===== src/rtl/otter_intr_pkg.sv =====
// Shared types, CSR addresses and the priority encoder for otter_intr_ctrl.
package otter_intr_pkg;

  typedef enum logic [1:0] {
    IDLE   = 2'd0,
    REQ    = 2'd1,
    ACTIVE = 2'd2
  } intr_state_t;

  localparam logic [1:0] CSR_ENABLE  = 2'd0;
  localparam logic [1:0] CSR_PENDING = 2'd1;
  localparam logic [1:0] CSR_STATUS  = 2'd2;
  localparam logic [1:0] CSR_RAW     = 2'd3;

  // Index of the lowest set bit; 0 when no bit is set.
  function automatic logic [4:0] prio_enc(input logic [31:0] vec);
    logic [4:0] idx;
    idx = 5'd0;
    for (int i = 31; i >= 0; i--) begin
      if (vec[i]) idx = 5'(i);
    end
    return idx;
  endfunction

endpackage


===== src/rtl/otter_intr_sync.sv =====
// One interrupt line: SYNC_STAGES-deep synchroniser plus a delayed copy for edge detection.
module otter_intr_sync #(
  parameter int SYNC_STAGES = 2
) (
  input  logic clk,
  input  logic rst,
  input  logic async_in,
  output logic sync_out,
  output logic sync_d
);

  logic [SYNC_STAGES-1:0] stages;

  // Shift the raw request through the synchroniser, then keep one older sample.
  always_ff @(posedge clk or posedge rst) begin
    if (rst) begin
      stages <= '0;
      sync_d <= 1'b0;
    end else begin
      // NOTE: non-blocking so every stage samples the previous stage's old value.
      stages <= {stages[SYNC_STAGES-2:0], async_in};
      sync_d <= stages[SYNC_STAGES-1];
    end
  end

  assign sync_out = stages[SYNC_STAGES-1];

endmodule


===== src/rtl/otter_intr_ctrl.sv =====
// Multi-source interrupt controller: sync, pending latch, mask, fixed priority,
// REQ/ACK/MRET handshake with the control FSM and a four-word CSR window.
module otter_intr_ctrl
  import otter_intr_pkg::*;
#(
  parameter int               N_SRC       = 8,
  parameter int               SYNC_STAGES = 2,
  parameter logic [N_SRC-1:0] EDGE_MASK   = {N_SRC{1'b1}},
  localparam int              ID_W        = (N_SRC > 1) ? $clog2(N_SRC) : 1
) (
  input  logic             CLK,
  input  logic             RST,
  input  logic [N_SRC-1:0] IRQ_IN,
  input  logic             MIE,
  output logic             INTR,
  output logic [ID_W-1:0]  INTR_ID,
  input  logic             INTR_ACK,
  input  logic             MRET,
  input  logic             CSR_WE,
  input  logic [1:0]       CSR_ADDR,
  input  logic [31:0]      CSR_WD,
  output logic [31:0]      CSR_RD
);

  logic [N_SRC-1:0] sync, sync_d, pending, pending_n, enable, elig, w1c;
  intr_state_t      state, state_n;
  logic [ID_W-1:0]  intr_id, intr_id_n;
  logic             ack_take;

  for (genvar g = 0; g < N_SRC; g++) begin : g_sync
    otter_intr_sync #(.SYNC_STAGES(SYNC_STAGES)) u_sync (
      .clk      (CLK),
      .rst      (RST),
      .async_in (IRQ_IN[g]),
      .sync_out (sync[g]),
      .sync_d   (sync_d[g])
    );
  end

  if (N_SRC < 32) begin : g_wd_sink
    logic unused_wd_hi;
    assign unused_wd_hi = ^CSR_WD[31:N_SRC];
  end

  assign elig     = pending & enable;
  assign ack_take = (state == REQ) && INTR_ACK;
  assign w1c      = (CSR_WE && CSR_ADDR == CSR_PENDING) ? CSR_WD[N_SRC-1:0] : '0;

  // Next pending: edge sources latch rises (set beats clear), level sources follow sync.
  always_comb begin
    // NOTE: default first so no path leaves pending_n unassigned (no latch).
    pending_n = pending;
    for (int i = 0; i < N_SRC; i++) begin
      if (EDGE_MASK[i]) begin
        pending_n[i] = (sync[i] & ~sync_d[i]) |
                       (pending[i] & ~(w1c[i] | (ack_take && intr_id == ID_W'(i))));
      end else begin
        pending_n[i] = sync[i];
      end
    end
  end

  // Pending and enable registers.
  always_ff @(posedge CLK or posedge RST) begin
    if (RST) begin
      pending <= '0;
      enable  <= '0;
    end else begin
      pending <= pending_n;
      if (CSR_WE && CSR_ADDR == CSR_ENABLE) enable <= CSR_WD[N_SRC-1:0];
    end
  end

  // Handshake state register and the latched source index.
  always_ff @(posedge CLK or posedge RST) begin
    if (RST) begin
      state   <= IDLE;
      intr_id <= '0;
    end else begin
      state   <= state_n;
      intr_id <= intr_id_n;
    end
  end

  // Next state: arbitrate only in IDLE; REQ holds its winner until ACK or withdraw.
  always_comb begin
    state_n   = state;
    intr_id_n = intr_id;
    case (state)
      IDLE: begin
        if (MIE && |elig) begin
          state_n   = REQ;
          intr_id_n = ID_W'(prio_enc(32'(elig)));
        end
      end
      REQ: begin
        if (INTR_ACK)                   state_n = ACTIVE;
        else if (!MIE || !elig[intr_id]) state_n = IDLE;
      end
      ACTIVE: begin
        if (MRET) state_n = IDLE;
      end
      default: state_n = IDLE;
    endcase
  end

  assign INTR    = (state == REQ);
  assign INTR_ID = intr_id;

  // Combinational CSR read mux; unused bits read as zero.
  always_comb begin
    CSR_RD = '0;
    case (CSR_ADDR)
      CSR_ENABLE:  CSR_RD[N_SRC-1:0] = enable;
      CSR_PENDING: CSR_RD[N_SRC-1:0] = pending;
      CSR_STATUS: begin
        CSR_RD[1:0]       = state;
        CSR_RD[8 +: ID_W] = intr_id;
      end
      default:     CSR_RD[N_SRC-1:0] = sync;
    endcase
  end

endmodule


===== config.mk =====
export PLATFORM = ihp-sg13g2
export DESIGN_NAME = otter_intr_ctrl
export DESIGN_NICKNAME = d
export VERILOG_FILES = /design/src/rtl/otter_intr_pkg.sv /design/src/rtl/otter_intr_sync.sv /design/src/rtl/otter_intr_ctrl.sv
export SDC_FILE = /design/constraint.sdc
export NUM_CORES = 1
export LEC_CHECK = 0
export ABC_AREA = 1
export BUFFER_PORTS_ARGS = -buffer_cell sg13g2_buf_2
export CAP_MARGIN = 15
export CORE_AREA = 18 18 117 120
export DETAILED_ROUTE_END_ITERATION = 12
export DIE_AREA = 0 0 135 138
export PLACE_DENSITY = 0.72
export SYNTH_ARGS = -nofsm -noshare
export SYNTH_HDL_FRONTEND = slang
export SYNTH_SLANG_ARGS = --single-unit

===== constraint.sdc =====
create_clock -name CLK -period 2.6 [get_ports CLK]
set_clock_uncertainty 0.05 [all_clocks]
set_input_delay 0.52 -clock CLK [delete_from_list [all_inputs] [get_ports CLK]]
set_output_delay 0.52 -clock CLK [all_outputs]
set_load 0.03 [all_outputs]

==> impl_metrics.csv, run 1 <==
group,metric,value,unit
place,hpwl,5510,um
power,switching_share,0.266,
place,preCtsSetupSlack,0.874,ns
status,outcome,"finished, final reports clean",
synth,yosysWarnings,1,
grt,grt_max_degree,9,
route,drt_iter0_drc,53,
cts,cts_resized,0,
power,powerDensity,408,mW/mm^2
sta,fmax,576,MHz
route,wirelength,7100,um
critical_path,crit_path_cell_trace,"buf_2 -> nor2_2 -> buf_1 -> nand2_1 -> nand3_1 -> buf_2",
synth,ys_ff_latch,45,
sta,timing.slew.headroom,0.888,
cts,clock_sinks,45,
die,fp.dieH,138,um
critical_path,worstSetupEndpointType,"output pin",
critical_path,cp_top_family,"buffers and inverters",
sta,finalHoldViolations,0,
sta,worst_pin_slew,0.282,ns
power,switchingPower,0.472,mW
cts,clk_path_buf_depth,2,
die,dieWidth,135,um
layout,drive_gt1_frac,0.269,
power,ir_worst_vdd,0.00291,V
layout,mostFrequentLayoutCells,"dfrbpq_1 (45), buf_2 (38), nand2_1 (35)",
layout,area_delta_synth_final,13.7,%
critical_path,required,2.03,ns
sta,setup_ws,0.864,ns
grt,grt_busiest_layer,"Metal2",
grt,gr-total-overflow,0,
die,die_area,0.0186,sq mm
layout,mostFrequentLayoutCell,"dfrbpq_1",
synth,synth_cells,226,
grt,use_metal2,0.126,
layout,fin_nets,330,
grt,use_metal3,0.0926,
sta,rsz0062_at_grt,"false",
die,io_pins,84,
cts,cts_root_buf,"buf_4",
route,drcViolationCount,0,
place,place_congestion,0.507,
route,wl_per_cell,25.1,um
run,maxCapViolCount,0,
synth,synthDominantCellAreaShare,0.577,
place,io_buffers,38,
sta,setup_viol,0,
synth,yosysTopAreaCell,"dfrbpq_1",
sta,fin_setup_tns,0,ns
cts,cts_hold_buf,0,
layout,n_antenna_cell,0,
cts,cts_buffers,9,
critical_path,slowest_stage,"buf_1",
grt,use_metal4,0.00367,
critical_path,cp.arrival,1.17,ns
cts,htreeDepth,3,
power,power_frac_seq,0.624,
critical_path,cp-start-kind,"input pin",
critical_path,path_common_cell,"buf_2",
die,initial_core_util,0.395,
worst_hold_path,hold_path_class,"flip-flop to flip-flop",
synth,synth_area,0.00382,sq mm
grt,grt_pass1_vias,1658,
cts,cts_tree,"built",
synth,syn_avg_cell_area,16.9,sq um
grt,grt_pass1_wl,11000,um
critical_path,cpPeakStageDelay,0.19,ns
route,drt_pass1_iterations,4,
sta,hold_ws,0.146,ns
cts,clkTransAtPathRegs,0.04,ns
critical_path,criticalPathCategory,"input pin to output pin",
grt,antenna_found_initial,0,
critical_path,critical_path_buf_inv_count,3,
power,p_clk_frac,0.159,
cts,post_cts.repair.setup_buffers,0,
sta,drv_fanout,0,
route,viasPerCell,5.45,
die,coreArea,0.00967,sq mm
sta,layout_min_cycle_time,1.74,ns
grt,grt.total_usage,0.0547,
sta,fin_crit_sh,0.668,
synth,yosysSeqAreaShare,0.577,
power,leakagePower,354,nW
critical_path,crit_fanout,7,
power,combPwrFrac,0.218,
die,taps,0,
synth,synth_cell_types,25,
route,vias,1542,
cts,insertion_delay,0.23,ns
die,rows,26,
route,final_antenna_net_count,0,
sta,maxSlewViolCount,0,
synth,yosys-top-cells-area,"dfrbpq_1 (58%), nand2_1 (6.7%), o21ai_1 (4.3%)",
power,p_int,1.30,mW
final timing paths:
check	start	to	slack, ns	cells after the start
setup / recovery	CSR_ADDR[1]	CSR_RD[5]	0.86	6
min in group asynchronous	RST	pending[1]$_DFF_PP0_	0.60	2
hold reg to reg	g_sync[4].u_sync.stages[0]$_DFF_PP0_	g_sync[4].u_sync.stages[1]$_DFF_PP0_	0.15	0
max in group asynchronous	RST	g_sync[2].u_sync.sync_d$_DFF_PP0_	1.37	4
hold / removal	g_sync[4].u_sync.stages[0]$_DFF_PP0_	g_sync[4].u_sync.stages[1]$_DFF_PP0_	0.15	0
setup reg to reg	INTR_ID[0]$_DFFE_PP0P_	state[0]$_DFFE_PP0P_	1.54	7
layout make-up:
cell class / instances / area, sq um
clock buffer: 9 / 131
clock inverter: 3 / 16.3
fill: 594 / 5330
inverter: 28 / 161
multi-input combinational: 129 / 1260
sequential: 45 / 2200
tie: 21 / 152
timing repair buffer: 48 / 417
cells in the mapped netlist, drive strengths merged:
cell    instances
nand2          47
dfrbpq         45
inv            28
buf            23
o21ai          18
nand3          14
nor2           13
a21oi           9
mux2            8
nor3            7
a22oi           5
and2            2
nand4           2
nand2b          1
nand3b          1
nor2b           1
nor4            1
tielo           1
metrics by stage:
stage                     instances  power (mW)  cell area (sq um)  utilization
final                           283        1.77               4340        0.449
after global routing            283        1.86               4340        0.449
after CTS                       283        1.78               4340        0.449
after detailed placement        271        1.50               4200        0.434
after global placement          271        1.49               4200        0.434
after floorplan                 246        1.38               3960            -
state kept, by name, summed over array words and instances, names as in the netlist:
signal / cells
INTR_ID: 3
enable: 8
g_sync.u_sync.stages: 16
g_sync.u_sync.sync_d: 8
pending: 8
state: 2
kinds of logic after synthesis:
family                 after synthesis  share of synthesized area
AO/OA/AOI/OAI                       32                     0.0897
buffers and inverters               51                     0.0907
flip-flops                          45                      0.577
multiplexers                         8                     0.0380
other                                1                    0.00190
AND/OR/NAND/NOR                     89                      0.202
routing by layer:
| metal | wire length, um | vias up |
|---|---|---|
| Metal2 | 3690 | 674 |
| Metal1 | - | 841 |
| Metal4 | 160 | 0 |
| Metal5 | 0 | - |
| Metal3 | 3240 | 27 |
power groups by stage:
stage                     clock network, mW  logic [mW]  registers, mW
after floorplan                           0       0.261           1.11
after global placement                    0       0.378           1.11
after detailed placement                  0       0.384           1.12
after CTS                             0.291       0.387           1.11
after global routing                  0.318       0.427           1.12
final                                 0.281       0.386           1.11
Note: power is estimated with default switching activity, not from simulation.
==> inputs of run 2 (changes only) <==
==> constraint.sdc (replaced) <==
create_clock -name CLK -period 1.6 [get_ports CLK]
set_clock_uncertainty 0.05 [all_clocks]
set_input_delay 0.32 -clock CLK [delete_from_list [all_inputs] [get_ports CLK]]
set_output_delay 0.32 -clock CLK [all_outputs]
set_load 0.03 [all_outputs]
==> impl_metrics.csv, run 2 (synthesized netlist as in run 1, its figures left out) <==
group,metric,value,unit
sta,setup_viol,0,
route,drcViolationCount,0,
route,wl_per_cell,24.6,um
power,p_clk_frac,0.158,
power,switchingPower,0.759,mW
die,coreArea,0.00967,sq mm
critical_path,required,1.23,ns
sta,worst_pin_slew,0.269,ns
cts,cts_hold_buf,0,
power,p_int,2.12,mW
cts,post_cts.repair.setup_buffers,0,
layout,ff_latch_area,0.00220,sq mm
power,combPwrFrac,0.218,
power,leakagePower,350,nW
critical_path,crit_fanout,7,
route,wl_metal4,49,um
place,post-place-cells,273,
critical_path,cp.depth,3,
cts,clkTransAtPathRegs,0.05,ns
layout,mostFrequentLayoutCells,"dfrbpq_1 (45), buf_2 (39), nand2_1 (35)",
critical_path,crit_path_cell_trace,"inv_1 -> nor2_1 -> buf_2",
place,io_buffers,38,
cts,clk_path_buf_depth,2,
sta,layout_min_cycle_time,1.33,ns
cts,cts_buffers,9,
critical_path,criticalPathCategory,"flip-flop to output pin",
grt,grt.total_usage,0.0545,
layout,area_delta_synth_final,14.6,%
place,place_congestion,0.506,
power,finalPower,2.88,mW
critical_path,cp_top_family,"buffers and inverters",
layout,top_register,"g_sync.u_sync.stages",
sta,finalHoldViolations,0,
critical_path,cp-start-kind,"flip-flop",
die,die_area,0.0186,sq mm
layout,fillers,601,
critical_path,worstRegToRegCells,7,
route,drt_pass1_iterations,4,
sta,fin_setup_tns,0,ns
power,powerDensity,657,mW/mm^2
critical_path,worstSetupEndpointType,"output pin",
route,final_antenna_net_count,0,
grt,antenna_found_initial,0,
die,fp.dieH,138,um
sta,rsz0062_at_grt,"false",
layout,layout.cells.non_filler,285,
sta,drv_fanout,0,
cts,insertion_delay,0.23,ns
layout,drive_gt1_frac,0.274,
worst_hold_path,holdPathStages,1,
grt,grt_pass1_vias,1704,
cts,clock_sinks,45,
grt,gr-total-overflow,0,
die,rows,26,
worst_hold_path,hold_path_class,"input pin to flip-flop",
place,hpwl,5510,um
power,switching_share,0.264,
sta,fmax,752,MHz
layout,mostFrequentLayoutCell,"dfrbpq_1",
die,initial_core_util,0.395,
route,metal3_length,3200,um
layout,largest_register_ff_count,16,
route,drt_iter0_drc,72,
die,dieWidth,135,um
status,outcome,"finished, final reports clean",
power,power_frac_seq,0.624,
critical_path,cpPeakStageDelay,0.28,ns
sta,timing.slew.headroom,0.893,
grt,grt_pass1_wl,10900,um
layout,fin_nets,332,
critical_path,critical_path_buf_inv_count,2,
route,metal2_length,3770,um
layout,multi_input_area,0.00126,sq mm
sta,maxSlewViolCount,0,
layout,n_antenna_cell,0,
cts,cts_tree,"built",
run,maxCapViolCount,0,
cts,htreeDepth,3,
grt,grt_max_degree,9,
route,vias,1535,
cts,cts_resized,0,
route,wirelength,7020,um
route,viasPerCell,5.39,
power,ir_worst_vdd,0.00559,V
sta,hold_ws,0.122,ns
sta,fin_crit_sh,0.831,
critical_path,slowest_stage,"dfrbpq_1",
die,taps,0,
cts,cts_root_buf,"buf_4",
die,io_pins,84,
critical_path,cp.arrival,0.96,ns
## run 2: cell count changes in the layout (fill, tap and decap cells not counted), sizes merged
cell / previous run / this run
buf: 57 / 59
## run 2: worst register-to-register path, stage by stage, from the launching register on
cell and delay [ns]:
dfrbpq_1 0.27, inv_1 0.08, buf_1 0.15, nor3_1 0.14, nor2_1 0.06, nand3_1 0.06
nand3_1 0.08, nand2_1 0.04
## run 2: power groups by stage
stage,Clock (mW),Combinational (mW),Sequential [mW]
2_1_floorplan,0,0.425,1.81
3_3_place_gp,0,0.616,1.81
3_5_place_dp,0,0.625,1.81
4_1_cts,0.469,0.629,1.80
5_1_grt,0.510,0.704,1.82
6_report,0.453,0.628,1.79
## run 2: stage by stage
stage | cell area (sq um) | worst slack, ns | util
final | 4380 | 0.270 | 0.453
after global routing | 4380 | 0.155 | 0.453
after CTS | 4380 | 0.217 | 0.453
after detailed placement | 4230 | 0.272 | 0.437
after global placement | 4230 | 0.279 | 0.437
after floorplan | 3960 | 0.237 | -
## run 2: path summary, 6_finish.rpt
path                                                   endpoint  slack [ns]                                 start
setup / recovery                                     CSR_RD[10]        0.27                INTR_ID[2]$_DFFE_PP0P_
min in group asynchronous  g_sync[0].u_sync.stages[1]$_DFF_PP0_        0.41                                   RST
setup reg to reg                           state[0]$_DFFE_PP0P_        0.56                INTR_ID[0]$_DFFE_PP0P_
hold reg to reg            g_sync[0].u_sync.stages[1]$_DFF_PP0_        0.14  g_sync[0].u_sync.stages[0]$_DFF_PP0_
max in group asynchronous                 enable[4]$_DFFE_PP0P_        0.78                                   RST
hold / removal             g_sync[6].u_sync.stages[0]$_DFF_PP0_        0.12                             IRQ_IN[6]
## run 2: layer usage
metal | global-route usage | vias up | part of all wire
Metal5 | 0 | - | 0
Metal4 | 0 | 0 | 0.0070
Metal1 | - | 845 | -
Metal2 | 0.132 | 675 | 0.54
Metal3 | 0.0897 | 15 | 0.46
## run 2: area by class of cell
cell class / count / area share
Sequential cell: 45 / 0.504
Multi-Input combinational cell: 129 / 0.288
Timing Repair Buffer: 50 / 0.103
Inverter: 28 / 0.0369
Tie cell: 21 / 0.0348
Clock buffer: 9 / 0.0299
Clock inverter: 3 / 0.00373
==> inputs of run 3 (changes only) <==
--- a/config.mk
+++ b/config.mk
@@ -5,7 +5,7 @@
 export SDC_FILE = /design/constraint.sdc
 export NUM_CORES = 1
 export LEC_CHECK = 0
-export ABC_AREA = 1
+export ABC_AREA = 0
 export BUFFER_PORTS_ARGS = -buffer_cell sg13g2_buf_2
 export CAP_MARGIN = 15
 export CORE_AREA = 18 18 117 120
==> constraint.sdc (replaced) <==
create_clock -name CLK -period 1.3 [get_ports CLK]
set_clock_uncertainty 0.05 [all_clocks]
set_input_delay 0.26 -clock CLK [delete_from_list [all_inputs] [get_ports CLK]]
set_output_delay 0.26 -clock CLK [all_outputs]
set_load 0.03 [all_outputs]
==> impl_metrics.csv, run 3 <==
group,metric,value,unit
sta,fin_crit_sh,0.901,
critical_path,critical_path_buf_inv_count,2,
place,place_congestion,0.530,
synth,yosysTopAreaCell,"dfrbpq_1",
cts,cts_tree,"built",
layout,ff_latch_area,0.00220,sq mm
route,metal2_length,3470,um
layout,fillers,592,
grt,antenna_found_initial,0,
layout,mostFrequentLayoutCell,"dfrbpq_1",
route,drt_iter0_drc,61,
route,wl_per_cell,25.7,um
power,ir_worst_vdd,0.00672,V
synth,yosysSeqAreaShare,0.579,
sta,setup_ws,0.129,ns
synth,syn_avg_cell_area,18.6,sq um
die,io_pins,84,
sta,drv_fanout,0,
synth,yosys-top-cells-area,"dfrbpq_1 (58%), o21ai_1 (6.0%), buf_1 (4.6%)",
route,viasPerCell,5.56,
layout,fin_nets,310,
grt,grt.total_usage,0.0519,
route,metal3_length,3250,um
critical_path,cp-start-kind,"flip-flop",
sta,finalHoldViolations,0,
place,preCtsSetupSlack,0.131,ns
synth,ys.flop_type,"dfrbpq_1",
sta,layout_min_cycle_time,1.17,ns
sta,fmax,854,MHz
cts,clock_sinks,45,
status,outcome,"finished, final reports clean",
sta,maxSlewViolCount,0,
layout,n_antenna_cell,0,
cts,clkTransAtPathRegs,0.05,ns
die,rows,26,
route,wirelength,6750,um
place,hpwl,5320,um
critical_path,rrSetupSlack,0.25,ns
die,taps,0,
die,initial_core_util,0.394,
power,leakagePower,353,nW
synth,synth_area,0.00381,sq mm
layout,multi_input_area,0.00123,sq mm
critical_path,cpPeakStageDelay,0.27,ns
die,dieWidth,135,um
critical_path,crit_fanout,8,
die,die_area,0.0186,sq mm
power,finalPower,3.58,mW
layout,area_delta_synth_final,13.9,%
synth,synth_cell_types,28,
run,maxCapViolCount,0,
synth,ys_ff_latch,45,
synth,yosysWarnings,1,
route,wl_metal4,26,um
critical_path,cp_top_family,"flip-flops",
layout,mostFrequentLayoutCells,"dfrbpq_1 (45), buf_2 (44), o21ai_1 (25)",
cts,clk_path_buf_depth,2,
critical_path,required,0.99,ns
synth,ys_top_cells_by_count,"dfrbpq_1 (45), o21ai_1 (25), buf_1 (24)",
cts,cts_buffers,9,
cts,htreeDepth,3,
route,final_antenna_net_count,0,
die,fp.dieH,138,um
route,drt_pass1_iterations,4,
synth,synthDominantCellAreaShare,0.579,
layout,largest_register_ff_count,16,
grt,gr-total-overflow,0,
grt,grt_pass1_wl,10500,um
grt,grt_max_degree,9,
sta,setup_viol,0,
place,place_area,0.00419,sq mm
die,coreArea,0.00967,sq mm
sta,fin_setup_tns,0,ns
critical_path,slowest_stage,"dfrbpq_1",
layout,top_register,"g_sync.u_sync.stages",
grt,grt_pass1_vias,1616,
cts,cts_root_buf,"buf_4",
sta,worst_pin_slew,0.249,ns
critical_path,crit_path_cell_trace,"buf_1 -> and2_1 -> buf_2",
synth,synth_cells,205,
synth,yosysMostFrequentCell,"dfrbpq_1",
route,vias,1461,
cts,post_cts.repair.setup_buffers,0,
route,drcViolationCount,0,
place,io_buffers,38,
worst_hold_path,hold_path_class,"input pin to flip-flop",
critical_path,cp.arrival,0.86,ns
sta,timing.slew.headroom,0.901,
power,powerDensity,825,mW/mm^2
cts,insertion_delay,0.23,ns
layout,drive_gt1_frac,0.240,
critical_path,criticalPathCategory,"flip-flop to output pin",
layout,stdcell_area,0.00434,sq mm
critical_path,worstSetupEndpointType,"output pin",
sta,rsz0062_at_grt,"false",
-- run 3: cell count changes after synthesis, sizes merged, moves of 6 or more --
| cell | before | now |
|---|---|---|
| nor2 | 13 | 0 |
| nand2 | 47 | 14 |
| a21oi | 9 | 16 |
| nor2b | 1 | 11 |
| and2 | 2 | 9 |
| o21ai | 18 | 25 |
| buf | 23 | 29 |
| inv | 28 | 16 |
-- run 3: power by group --
group | switching [mW] | total, mW | internal, mW
Clock | 0.297 | 0.559 | 0.261
Sequential | 0.133 | 2.21 | 2.08
Combinational | 0.458 | 0.806 | 0.348
Total | 0.888 | 3.58 | 2.69
-- run 3: metal layers --
metal   up-vias  track usage  part of all wire
Metal4        0            0            0.0039
Metal5        -            0                 0
Metal1      802            -                 -
Metal3        5       0.0895              0.48
Metal2      654        0.121              0.51
-- run 3: layout make-up --
class                   count  share of cell area
tie cells                  21              0.0351
flip-flops and latches     45               0.508
clock inverters             3             0.00377
repair buffers             55               0.118
multi-input cells         114               0.284
inverters                  16              0.0205
clock buffers               9              0.0301
-- run 3: worst paths after layout --
kind	from	endpoint	cells past startpoint
setup / recovery	INTR_ID[0]$_DFFE_PP0P_	CSR_RD[8]	3
hold / removal	IRQ_IN[5]	g_sync[5].u_sync.stages[0]$_DFF_PP0_	1
setup reg to reg	INTR_ID[0]$_DFFE_PP0P_	state[0]$_DFFE_PP0P_	5
hold reg to reg	g_sync[3].u_sync.stages[0]$_DFF_PP0_	g_sync[3].u_sync.stages[1]$_DFF_PP0_	0
max in group asynchronous	RST	pending[4]$_DFF_PP0_	4
min in group asynchronous	RST	g_sync[7].u_sync.stages[1]$_DFF_PP0_	2
-- run 3: what timing repair did --
action                     CTS  global route
gates resized for setup      0             1
setup endpoints to repair    0             1
hold buffers                 0             0
-- run 3: stage by stage --
stage                     hold WS (ns)  std cells  utilization
final                           0.0663        263        0.448
after global routing            0.0368        263        0.448
after CTS                       0.0543        263        0.448
after detailed placement         0.134        251        0.433
after global placement           0.134        251        0.433
after floorplan                  0.134        225            -
-- run 3: logic make-up after synthesis --
family / after synthesis / share of synthesized area
and+or+nand+nor: 56 / 0.136
AOI/OAI and AO/OA: 46 / 0.115
DFF: 45 / 0.579
buffers and inverters: 45 / 0.0953
muxes: 12 / 0.0729
other: 1 / 0.00191
